## config.mk

```make
export PLATFORM = ihp-sg13g2
export DESIGN_NAME = hazard_sequencer
export DESIGN_NICKNAME = d
export VERILOG_FILES = /design/src/rtl/hazard_sequencer.sv
export SDC_FILE = /design/constraint.sdc
export NUM_CORES = 1
export LEC_CHECK = 0
export BUFFER_PORTS_ARGS = -buffer_cell sg13g2_buf_2
export CELL_PAD_IN_SITES_DETAIL_PLACEMENT = 1
export CELL_PAD_IN_SITES_GLOBAL_PLACEMENT = 1
export CORE_ASPECT_RATIO = 0.75
export CORE_MARGIN = 20
export CORE_UTILIZATION = 45
export CTS_CLUSTER_DIAMETER = 30
export DETAILED_ROUTE_END_ITERATION = 10
export PLACE_DENSITY_LB_ADDON = 0.25
export SETUP_SLACK_MARGIN = 0.15
export SLEW_MARGIN = 20
export SYNTH_ARGS = -nofsm -noshare
export SYNTH_HDL_FRONTEND = slang
export SYNTH_SLANG_ARGS = --single-unit
```

## constraint.sdc

```tcl
create_clock -name clk -period 2.6 [get_ports clk]
set_input_delay 0.26 -clock clk [delete_from_list [all_inputs] [get_ports clk]]
set_output_delay 0.26 -clock clk [all_outputs]
set_load 0.02 [all_outputs]
```

## src/rtl/hazard_sequencer.sv

```systemverilog
// Pipeline sequencing controller for the 5-stage RV32I core: load-use stalls,
// branch/jump redirects, memory-wait freezes, timeout halt and perf counters.
module hazard_sequencer #(
  parameter int MEM_TIMEOUT = 64,
  parameter int CNT_W       = 16
) (
  input  logic             clk,
  input  logic             rst,
  input  logic [4:0]       id_rs1,
  input  logic [4:0]       id_rs2,
  input  logic             id_use_rs1,
  input  logic             id_use_rs2,
  input  logic             ex_MemRead,
  input  logic [4:0]       ex_rd,
  input  logic             ex_Branch,
  input  logic             ex_taken,
  input  logic             ex_Jump,
  input  logic             mem_req,
  input  logic             mem_ready,
  output logic             pc_write,
  output logic             pc_redirect,
  output logic             ifid_write,
  output logic             ifid_flush,
  output logic             idex_write,
  output logic             idex_flush,
  output logic             exmem_write,
  output logic             memwb_flush,
  output logic             halted,
  output logic [CNT_W-1:0] stall_cnt,
  output logic [CNT_W-1:0] flush_cnt,
  output logic [1:0]       fsm_state
);

  typedef enum logic [1:0] {
    S_INIT     = 2'd0,
    S_RUN      = 2'd1,
    S_MEM_WAIT = 2'd2,
    S_HALT     = 2'd3
  } state_t;

  state_t     state, state_nxt;
  logic [7:0] wait_cnt, wait_nxt;

  logic active;
  logic freeze;
  logic redirect_raw;
  logic load_use_raw;
  logic do_freeze;
  logic do_redirect;
  logic do_load_use;

  // Handshake: mem_req/mem_ready is a plain request/complete pair; the access
  // retires on the cycle mem_ready is high, any cycle with mem_req high and
  // mem_ready low holds the whole pipe up to EX/MEM.
  always_comb begin
    active       = (state == S_RUN) || (state == S_MEM_WAIT);
    freeze       = mem_req & ~mem_ready;
    redirect_raw = (ex_Branch & ex_taken) | ex_Jump;
    load_use_raw = ex_MemRead && (ex_rd != 5'd0) &&
                   ((id_use_rs1 && (id_rs1 == ex_rd)) ||
                    (id_use_rs2 && (id_rs2 == ex_rd)));
    do_freeze    = active & freeze;
    do_redirect  = active & ~freeze & redirect_raw;
    do_load_use  = active & ~freeze & ~redirect_raw & load_use_raw;
  end

  always_comb begin
    pc_write    = 1'b1;
    pc_redirect = 1'b0;
    ifid_write  = 1'b1;
    ifid_flush  = 1'b0;
    idex_write  = 1'b1;
    idex_flush  = 1'b0;
    exmem_write = 1'b1;
    memwb_flush = 1'b0;
    if (!active) begin
      pc_write    = 1'b0;
      ifid_write  = 1'b0;
      idex_write  = 1'b0;
      exmem_write = 1'b0;
      ifid_flush  = 1'b1;
      idex_flush  = 1'b1;
      memwb_flush = 1'b1;
    end else if (do_freeze) begin
      pc_write    = 1'b0;
      ifid_write  = 1'b0;
      idex_write  = 1'b0;
      exmem_write = 1'b0;
      memwb_flush = 1'b1;
    end else if (do_redirect) begin
      pc_redirect = 1'b1;
      ifid_flush  = 1'b1;
      idex_flush  = 1'b1;
    end else if (do_load_use) begin
      pc_write    = 1'b0;
      ifid_write  = 1'b0;
      idex_flush  = 1'b1;
    end
  end

  // wait_cnt counts not-ready cycles including the one that entered MEM_WAIT.
  always_comb begin
    state_nxt = state;
    wait_nxt  = wait_cnt;
    case (state)
      S_INIT: state_nxt = S_RUN;
      S_RUN: begin
        if (freeze) begin
          state_nxt = S_MEM_WAIT;
          wait_nxt  = 8'd1;
        end
      end
      S_MEM_WAIT: begin
        if (!freeze) begin
          state_nxt = S_RUN;
          wait_nxt  = 8'd0;
        end else if (wait_cnt == 8'(MEM_TIMEOUT)) begin
          state_nxt = S_HALT;
        end else begin
          wait_nxt = wait_cnt + 8'd1;
        end
      end
      default: state_nxt = S_HALT;
    endcase
  end

  always_ff @(posedge clk or negedge rst) begin
    if (!rst) begin
      state    <= S_INIT;
      wait_cnt <= 8'd0;
    end else begin
      state    <= state_nxt;
      wait_cnt <= wait_nxt;
    end
  end

  always_ff @(posedge clk or negedge rst) begin
    if (!rst) begin
      stall_cnt <= '0;
      flush_cnt <= '0;
    end else begin
      if ((do_freeze || do_load_use) && (stall_cnt != {CNT_W{1'b1}}))
        stall_cnt <= stall_cnt + 1'b1;
      if (do_redirect && (flush_cnt != {CNT_W{1'b1}}))
        flush_cnt <= flush_cnt + 1'b1;
    end
  end

  assign halted    = (state == S_HALT);
  assign fsm_state = state;

endmodule

```

======== Word level (Yosys, flattened, before mapping) ========
Cells that the tools add are included.
operators by class
  multiplexer cells ....................... 24
  bitwise operators ....................... 11
  reduce and logical (&&, ||, !) cells .... 14
  eq/ne operators ......................... 11
  add/subtract/negate cells ............... 3
operators by type and width
  cell                                           number
  adder 16 x 1 -> 16 bit, second input constant  2
  != test 16 bit, second input constant          2
  2-to-1 mux 8 bit                               3
  2-to-1 mux 1 bit                               16
  one-hot mux 8 bit (2 select lines)             1
  == test 5 bit                                  2
  adder 8 x 1 -> 8 bit, second input constant    1
  == test 8 x 7 -> 1 bit, second input constant  1
  AND 1 bit                                      7
  logical AND 1 bit                              6
  2-to-1 mux 2 bit                               3
  one-hot mux 2 bit (3 select lines)             1
  nonzero test 5 bit                             1
  == test 2 bit, second input constant           2
  logical OR 1 bit                               3
  != test 3 x 2 -> 1 bit, second input constant  1
  != test 3 bit, second input constant           1
  inverter 1 bit                                 3
  AND reduction 3 bit                            1
  == test 2 x 1 -> 1 bit, second input constant  1
  zero test 2 bit                                1
  != test 2 bit, second input constant           1
  AND reduction 2 bit                            1
  nonzero test 2 bit                             1
  bitwise OR 1 bit                               1
storage, ports and cells
  output and inout bits ................... 43
  flip-flop bits (word level) ............. 42
  bits of input ports ..................... 25
  logic and storage cells ................. 67

======== Longest topological paths before layout ========
Gate-level depths: netlist (run 1).
  depth in word-level cells ............... 10
  depth in mapped cells ................... 7
  mapped depth without buffers ............ 7

======== Worst setup path after synthesis (run 1) ========
Ideal clock, no wire load.
  path kind ............................... register -> output
  from .................................... reg state[1], in the netlist fsm_state[1]
  to ...................................... out pc_write
  arrival time ............................ 1.246 ns
  slack ................................... 1.094 ns
  cell stages (with the launch flop) ...... 7
  cells stage by stage .................... dfrbpq_1 -> nor2b_1 -> nand2b_1 -> nand2_1 -> inv_1 -> and2_1 -> buf_1
on the way
  cells in the longest elaborated chain, start to end .. 9
RTL lines
  element                                                         line    text
  start, declared                                                 41      state_t state, state_nxt;
  start signal, assigned                                          132     state <= state_nxt;
  == test 2 x 1 -> 1 bit / == test 2 bit (equally long branches)  56      active = (state == S_RUN) || (state == S_MEM_WAIT);
  logical OR 1 bit (*)                                            56
  AND 1 bit                                                       63, 64
  AND 1 bit (2 in series)                                         64      do_load_use = active & ~freeze & ~redirect_raw & load_use_raw;
  2-to-1 mux 1 bit (3 in series)                                  --
  2-to-1 mux 1 bit (*)                                            --
  end, declared                                                   20      output logic pc_write,
Every way passes the cells marked *; elsewhere a longest branch is shown, timed or not.

======== Final worst setup path (run 1) ========
  from .................................... reg state[1], in the netlist fsm_state[1]
  to ...................................... out pc_write
on the way
  cells in the longest elaborated chain, start to end .. 9
RTL lines
  element                                                         line    text
  == test 2 x 1 -> 1 bit / == test 2 bit (equally long branches)  56
  logical OR 1 bit (*)                                            56
  AND 1 bit                                                       63, 64
  AND 1 bit (2 in series)                                         64
  2-to-1 mux 1 bit                                                94      end else if (do_load_use) begin
  2-to-1 mux 1 bit                                                90      end else if (do_redirect) begin
  2-to-1 mux 1 bit                                                84      end else if (do_freeze) begin
  2-to-1 mux 1 bit (*)                                            76      if (!active) begin
Marked as above.

==> impl_metrics.toml, run 1 <==
[setup_path]
critPathBufInv = 2
cp.required_ns = 2.34
path_class = "flip-flop to primary output"
cp_max_fo = 8
critPathMaxStageDelay_ns = 0.26
setup.worst_path.end_class = "primary output"
timing.critical_path.cells = "nor2b_1, nand2b_1, nand2_1, inv_1, and2_1, buf_2"
cpMaxStageDelayCell = "dfrbpq_1"
cp_data_arrival_time_ns = 1.38
crit_path_start_kind = "flip-flop"
cp_top_family = "simple AND/OR/NAND/NOR gates"

[routing]
dr_wl_metal4_um = 39
wire_per_inst_um = 26.8
wl_mm = 8.40
top_layer_used = "Metal4"
drc = 0
dr.pass1.iters = 4
drt-initial-drc-count = 85
avgViaCountPerCell = 5.92
vias = 1858
ant_nets = 0
metal3WireLength_mm = 4.01
wl_metal2_mm = 4.35

[synth]
synth_top_area_cell = "dfrbpq_1"
yosysWarnings = 1
syn_avg_cell_area_um2 = 17.3
synthTopCellsByCount = "dfrbpq_1, xnor2_1, nand2_1, nand3_1, o21ai_1"
synthesis.nets = 252
synthFlopType = "dfrbpq_1"
synthCells = 227
syn-cell-area_um2 = 3930
synth_top_cell_area_share_pct = 52.4
ys_ff_latch = 42
yosys-top-cells-area = "dfrbpq_1, xnor2_1, nand3_1"
synth_most_common_cell = "dfrbpq_1"
ys_seq_area_share_pct = 52.4
ys_types = 26

[sta]
rsz0062_at_grt = "false"
max_freq_mhz = 611
fin_crit_ns = 1.64
relSlewSlack_pct = 83.1
fin_crit_sh_pct = 63.0
drv_fanout = 0
worstMarginPinSlew_ns = 0.423
finClkSkew_ns = 0.00820
fin_setup_tns_ns = 0
slew_viol_final = 0
finalSetupViolations = 0
hold_viol_final = 0

[status]
outcome = "completed"

[cells_and_area]
final_nets = 335
antenna_cells = 0
area_delta_synth_final_pct = 20.5
drive_gt1_share_pct = 24.5

[placed_design]
dp_hpwl_mm = 6.82
port_buffers = 67
gp_congestion = 0.604

[global_routing]
grt_pass1_vias = 2010
grt_pass1_wl_mm = 13.2
globalRouteOverflowTotal = 0
antenna_found_initial = 0
grtUsageTotal_pct = 6.73
grt_max_degree = 9

[clocking]
cts_hold_buf = 0
clk_pin_slew_ns = 0.05
cts-root-buf = "buf_4"
clk_path_buf_depth = 2
clk_latency_ns = 0.23
cts_tree = "done"
numCtsBuffers = 9
cts_sinks = 42
ctsResizeCount = 0
h-tree-depth = 3
post-cts-setup-buffers = 0

[die]
n_tap_cell = 0
ios = 68
die_w_um = 148
die_area_um2 = 17900
coreArea_um2 = 8130
rows = 20
die_h_um = 121
initial_core_util_pct = 48.3

[power]
leakagePower_nw = 207
power.total_mw = 1.66
vdd_drop_max_mv = 3.90
powerDensity_nw_per_um2 = 351

[flow_run]
max_cap_violations = 0

[min_path]
hold_class = "primary input to async pin"
-- per-stage QoR --
stage | hold slack, ns | utilization [%] | area (um^2) | cells | setup slack (ns)
2_1_floorplan | 0.271 | - | 3930 | 227 | 1.09
4_1_cts | 0.224 | 58.3 | 4740 | 314 | 0.929
3_3_place_gp | 0.282 | 56.3 | 4570 | 299 | 1.03
6_report | 0.230 | 58.3 | 4740 | 314 | 0.963
3_5_place_dp | 0.285 | 56.3 | 4570 | 299 | 0.938
5_1_grt | 0.214 | 58.3 | 4740 | 314 | 0.776
-- cells in the final DEF, fill, tap and decap left out --
master	netlist	final
buf_2	1	67
dfrbpq_1	42	42
xnor2_1	27	27
nand2_1	20	20
nand3_1	20	20
inv_1	11	17
o21ai_1	16	16
nor2_1	13	13
xor2_1	12	12
nand4_1	10	10
buf_4	0	9
buf_1	3	9
a21oi_1	8	8
and2_1	8	8
nor2b_1	6	6
nor4_1	6	6
nand2b_1	5	5
nor3_1	4	4
and4_1	4	4
a22oi_1	3	3
a21o_1	2	2
or3_1	1	1
or2_1	1	1
and3_2	1	1
mux2_1	1	1
nand3b_1	1	1
and3_1	1	1
-- layout make-up --
| class | instances | area, um^2 |
|---|---|---|
| clock buffer | 9 | 131 |
| clock inverter | 6 | 32.7 |
| fill | 548 | 3390 |
| inverter | 11 | 59.9 |
| multi-input combinational | 170 | 1780 |
| sequential | 42 | 2060 |
| timing repair buffer | 76 | 673 |
-- where the power goes --
part / total [mW] / internal (mW) / switching, mW
Combinational: 0.309 / 0.129 / 0.180
Clock: 0.283 / 0.134 / 0.148
Sequential: 1.07 / 0.992 / 0.0767
-- flip-flops by register name, indices dropped and copies added, names as in the netlist --
signal and count:
stall_cnt 16, fsm_state 2, flush_cnt 16, wait_cnt 8
-- final timing paths --
kind	from	endpoint	slack [ns]	cells after the start
hold reg to reg	flush_cnt[13]	flush_cnt[13]	0.30	1
setup / recovery	fsm_state[1]	pc_write	0.96	6
min in group clk	flush_cnt[13]	flush_cnt[13]	0.30	1
hold / removal	rst	stall_cnt[10]	0.23	1
max in group asynchronous	rst	stall_cnt[1]	1.87	3
setup reg to reg	stall_cnt[0]	stall_cnt[3]	1.13	6
-- worst register-to-register path: stages, from the launching register on --
cell      delay [ns]
dfrbpq_1        0.25
and4_1          0.19
nand3_1         0.15
nor4_1          0.25
nand4_1         0.28
nand4_1         0.12
xnor2_1         0.10
-- logic make-up after synthesis --
family	share of synthesized area, %
flip-flops	52.4
multiplexers	0.462
buffers and inverters	2.31
XOR/XNOR	14.4
AND/OR/NAND/NOR	23.5
AO/OA/AOI/OAI	7.01
-- per-layer routing --
metal   vias to the layer above  GRT usage [%]
Metal2                      856           16.2
Metal5                        -              0
Metal4                        0              0
Metal3                       10           11.4
Metal1                      992              -
No activity file was read; power rests on OpenSTA's default activity.
==> inputs of run 2 (changes only) <==
- CORE_UTILIZATION: 45 -> 37
- clock period: 2.6 -> 1.5 ns (I/O delays scaled with it)
==> run 2 against run 1 <==
Utilization fell by 7.8 points. Global-route usage fell by 0.96 points. Combinational power rose by 90%. Clock power rose by 72%. Flip-flop and latch count did not move. Count of clock-buffer cells in the layout did not move.
==> impl_metrics.toml, run 2 (synthesis results as in run 1) <==
[status]
outcome = "completed"

[power]
vdd_drop_max_mv = 7.64
powerDensity_nw_per_um2 = 586
leakagePower_nw = 297

[setup_path]
cp_data_arrival_time_ns = 1.43
timing.critical_path.cells = "and4_1, nand3_1, buf_2, buf_1, nor3_2, buf_8, nand3_1, xnor2_1"
path_class = "flip-flop to flip-flop"
cp_max_fo = 7
cpMaxStageDelayCell = "dfrbpq_1"
setup.worst_path.end_class = "flip-flop"
crit_cells = 8
critPathMaxStageDelay_ns = 0.23
cp.required_ns = 1.61
r2r_cells = 8
critPathMostFrequentCell = "nand3_1"
critPathBufInv = 3
crit_path_start_kind = "flip-flop"
cp_top_family = "simple AND/OR/NAND/NOR gates"

[placed_design]
place_area_um2 = 4640
gp_congestion = 0.575
port_buffers = 67
place_ws_ns = -0.0663
dp_cells = 307
dp_hpwl_mm = 6.78

[cells_and_area]
mostFrequentLayoutCells = "buf_2, dfrbpq_1, xnor2_1, nand3_1, buf_1"
final_nets = 353
antenna_cells = 0
drive_gt1_share_pct = 30.1
layout_commonest_cell = "buf_2"
stdcell_area_um2 = 4980
area_delta_synth_final_pct = 26.7
reg_top3 = "flush_cnt x16, stall_cnt x16, wait_cnt x8"
layout.cells.non_filler = 332

[clocking]
cts-root-buf = "buf_4"
h-tree-depth = 3
clk_path_buf_depth = 2
cts_tree = "done"
cts_sinks = 42
cts_hold_buf = 0
clk_latency_ns = 0.23
clk_pin_slew_ns = 0.05
numCtsBuffers = 9

[routing]
avgViaCountPerCell = 5.64
dr_wl_metal4_um = 42
vias = 1873
wl_metal2_mm = 4.53
top_layer_used = "Metal4"
wl_mm = 8.62
wire_per_inst_um = 26.0
dr.pass1.iters = 4
drt-initial-drc-count = 87
ant_nets = 0
metal3WireLength_mm = 4.05
drc = 0

[sta]
finalSetupViolations = 0
fin_setup_tns_ns = 0
max_freq_mhz = 762
relSlewSlack_pct = 90.3
finClkSkew_ns = 0.00537
fin_crit_ns = 1.31
worstMarginPinSlew_ns = 0.244
fin_ws_ns = 0.188
drv_fanout = 0
hold_viol_final = 0
rsz0062_at_grt = "true"
fin_crit_sh_pct = 87.4
slew_viol_final = 0

[die]
rows = 22
die_h_um = 129
initial_core_util_pct = 39.9
die_w_um = 159
die_area_um2 = 20600
n_tap_cell = 0
coreArea_um2 = 9860
ios = 68

[global_routing]
grtUsageTotal_pct = 5.77
grt_max_degree = 9
grt_pass1_vias = 1998
globalRouteOverflowTotal = 0
grt_pass1_wl_mm = 13.2
antenna_found_initial = 0

[min_path]
hold_class = "primary input to async pin"

[flow_run]
max_cap_violations = 0
==> run 2: layer usage <==
layer,vias up,global-route usage [%]
Metal5,-,0
Metal4,0,0
Metal3,12,9.87
Metal2,843,13.8
Metal1,1018,-
==> run 2: cell type report <==
cell class              instances  area [um^2]
fillers                       687         4880
flip-flops and latches         42         2060
multi-input cells             170         1850
repair buffers                 94          838
clock buffers                   9          131
inverters                      11         61.7
clock inverters                 6         32.7
==> run 2: worst reg2reg max path: stages (launching register included) <==
cell and delay (ns):
dfrbpq_1 0.23, and4_1 0.18, nand3_1 0.14, buf_2 0.12, buf_1 0.08, nor3_2 0.12, buf_8 0.11, nand3_1 0.10
xnor2_1 0.11
==> run 2: worst paths after layout <==
check	slack, ns	start	end
setup / recovery	0.19	stall_cnt[0]	stall_cnt[12]
hold / removal	0.1	rst	fsm_state[1]
setup reg to reg	0.19	stall_cnt[0]	stall_cnt[12]
hold reg to reg	0.29	flush_cnt[5]	flush_cnt[5]
max in group asynchronous	0.93	rst	stall_cnt[12]
min in group clk	0.20	mem_ready	wait_cnt[1]
==> run 2: through the flow <==
stage,utilization [%],hold WS (ns),total power [mW]
3_5_place_dp,47.0,0.286,2.42
3_3_place_gp,47.0,0.285,2.41
5_1_grt,50.5,0.0735,3.05
4_1_cts,49.2,0.0898,2.92
6_report,50.5,0.0983,2.92
2_1_floorplan,-,0.247,2.14
==> run 2: repair_timing <==
action / in CTS / in global routing
setup buffers: 3 / 7
setup endpoints to repair: 15 / 26
gates resized for setup: 3 / 14
pin swaps: 1 / 5
==> run 2: report_power, final <==
group / internal (mW) / switching [mW]
Clock: 0.232 / 0.256
Combinational: 0.254 / 0.332
Sequential: 1.73 / 0.117
Total: 2.21 / 0.705
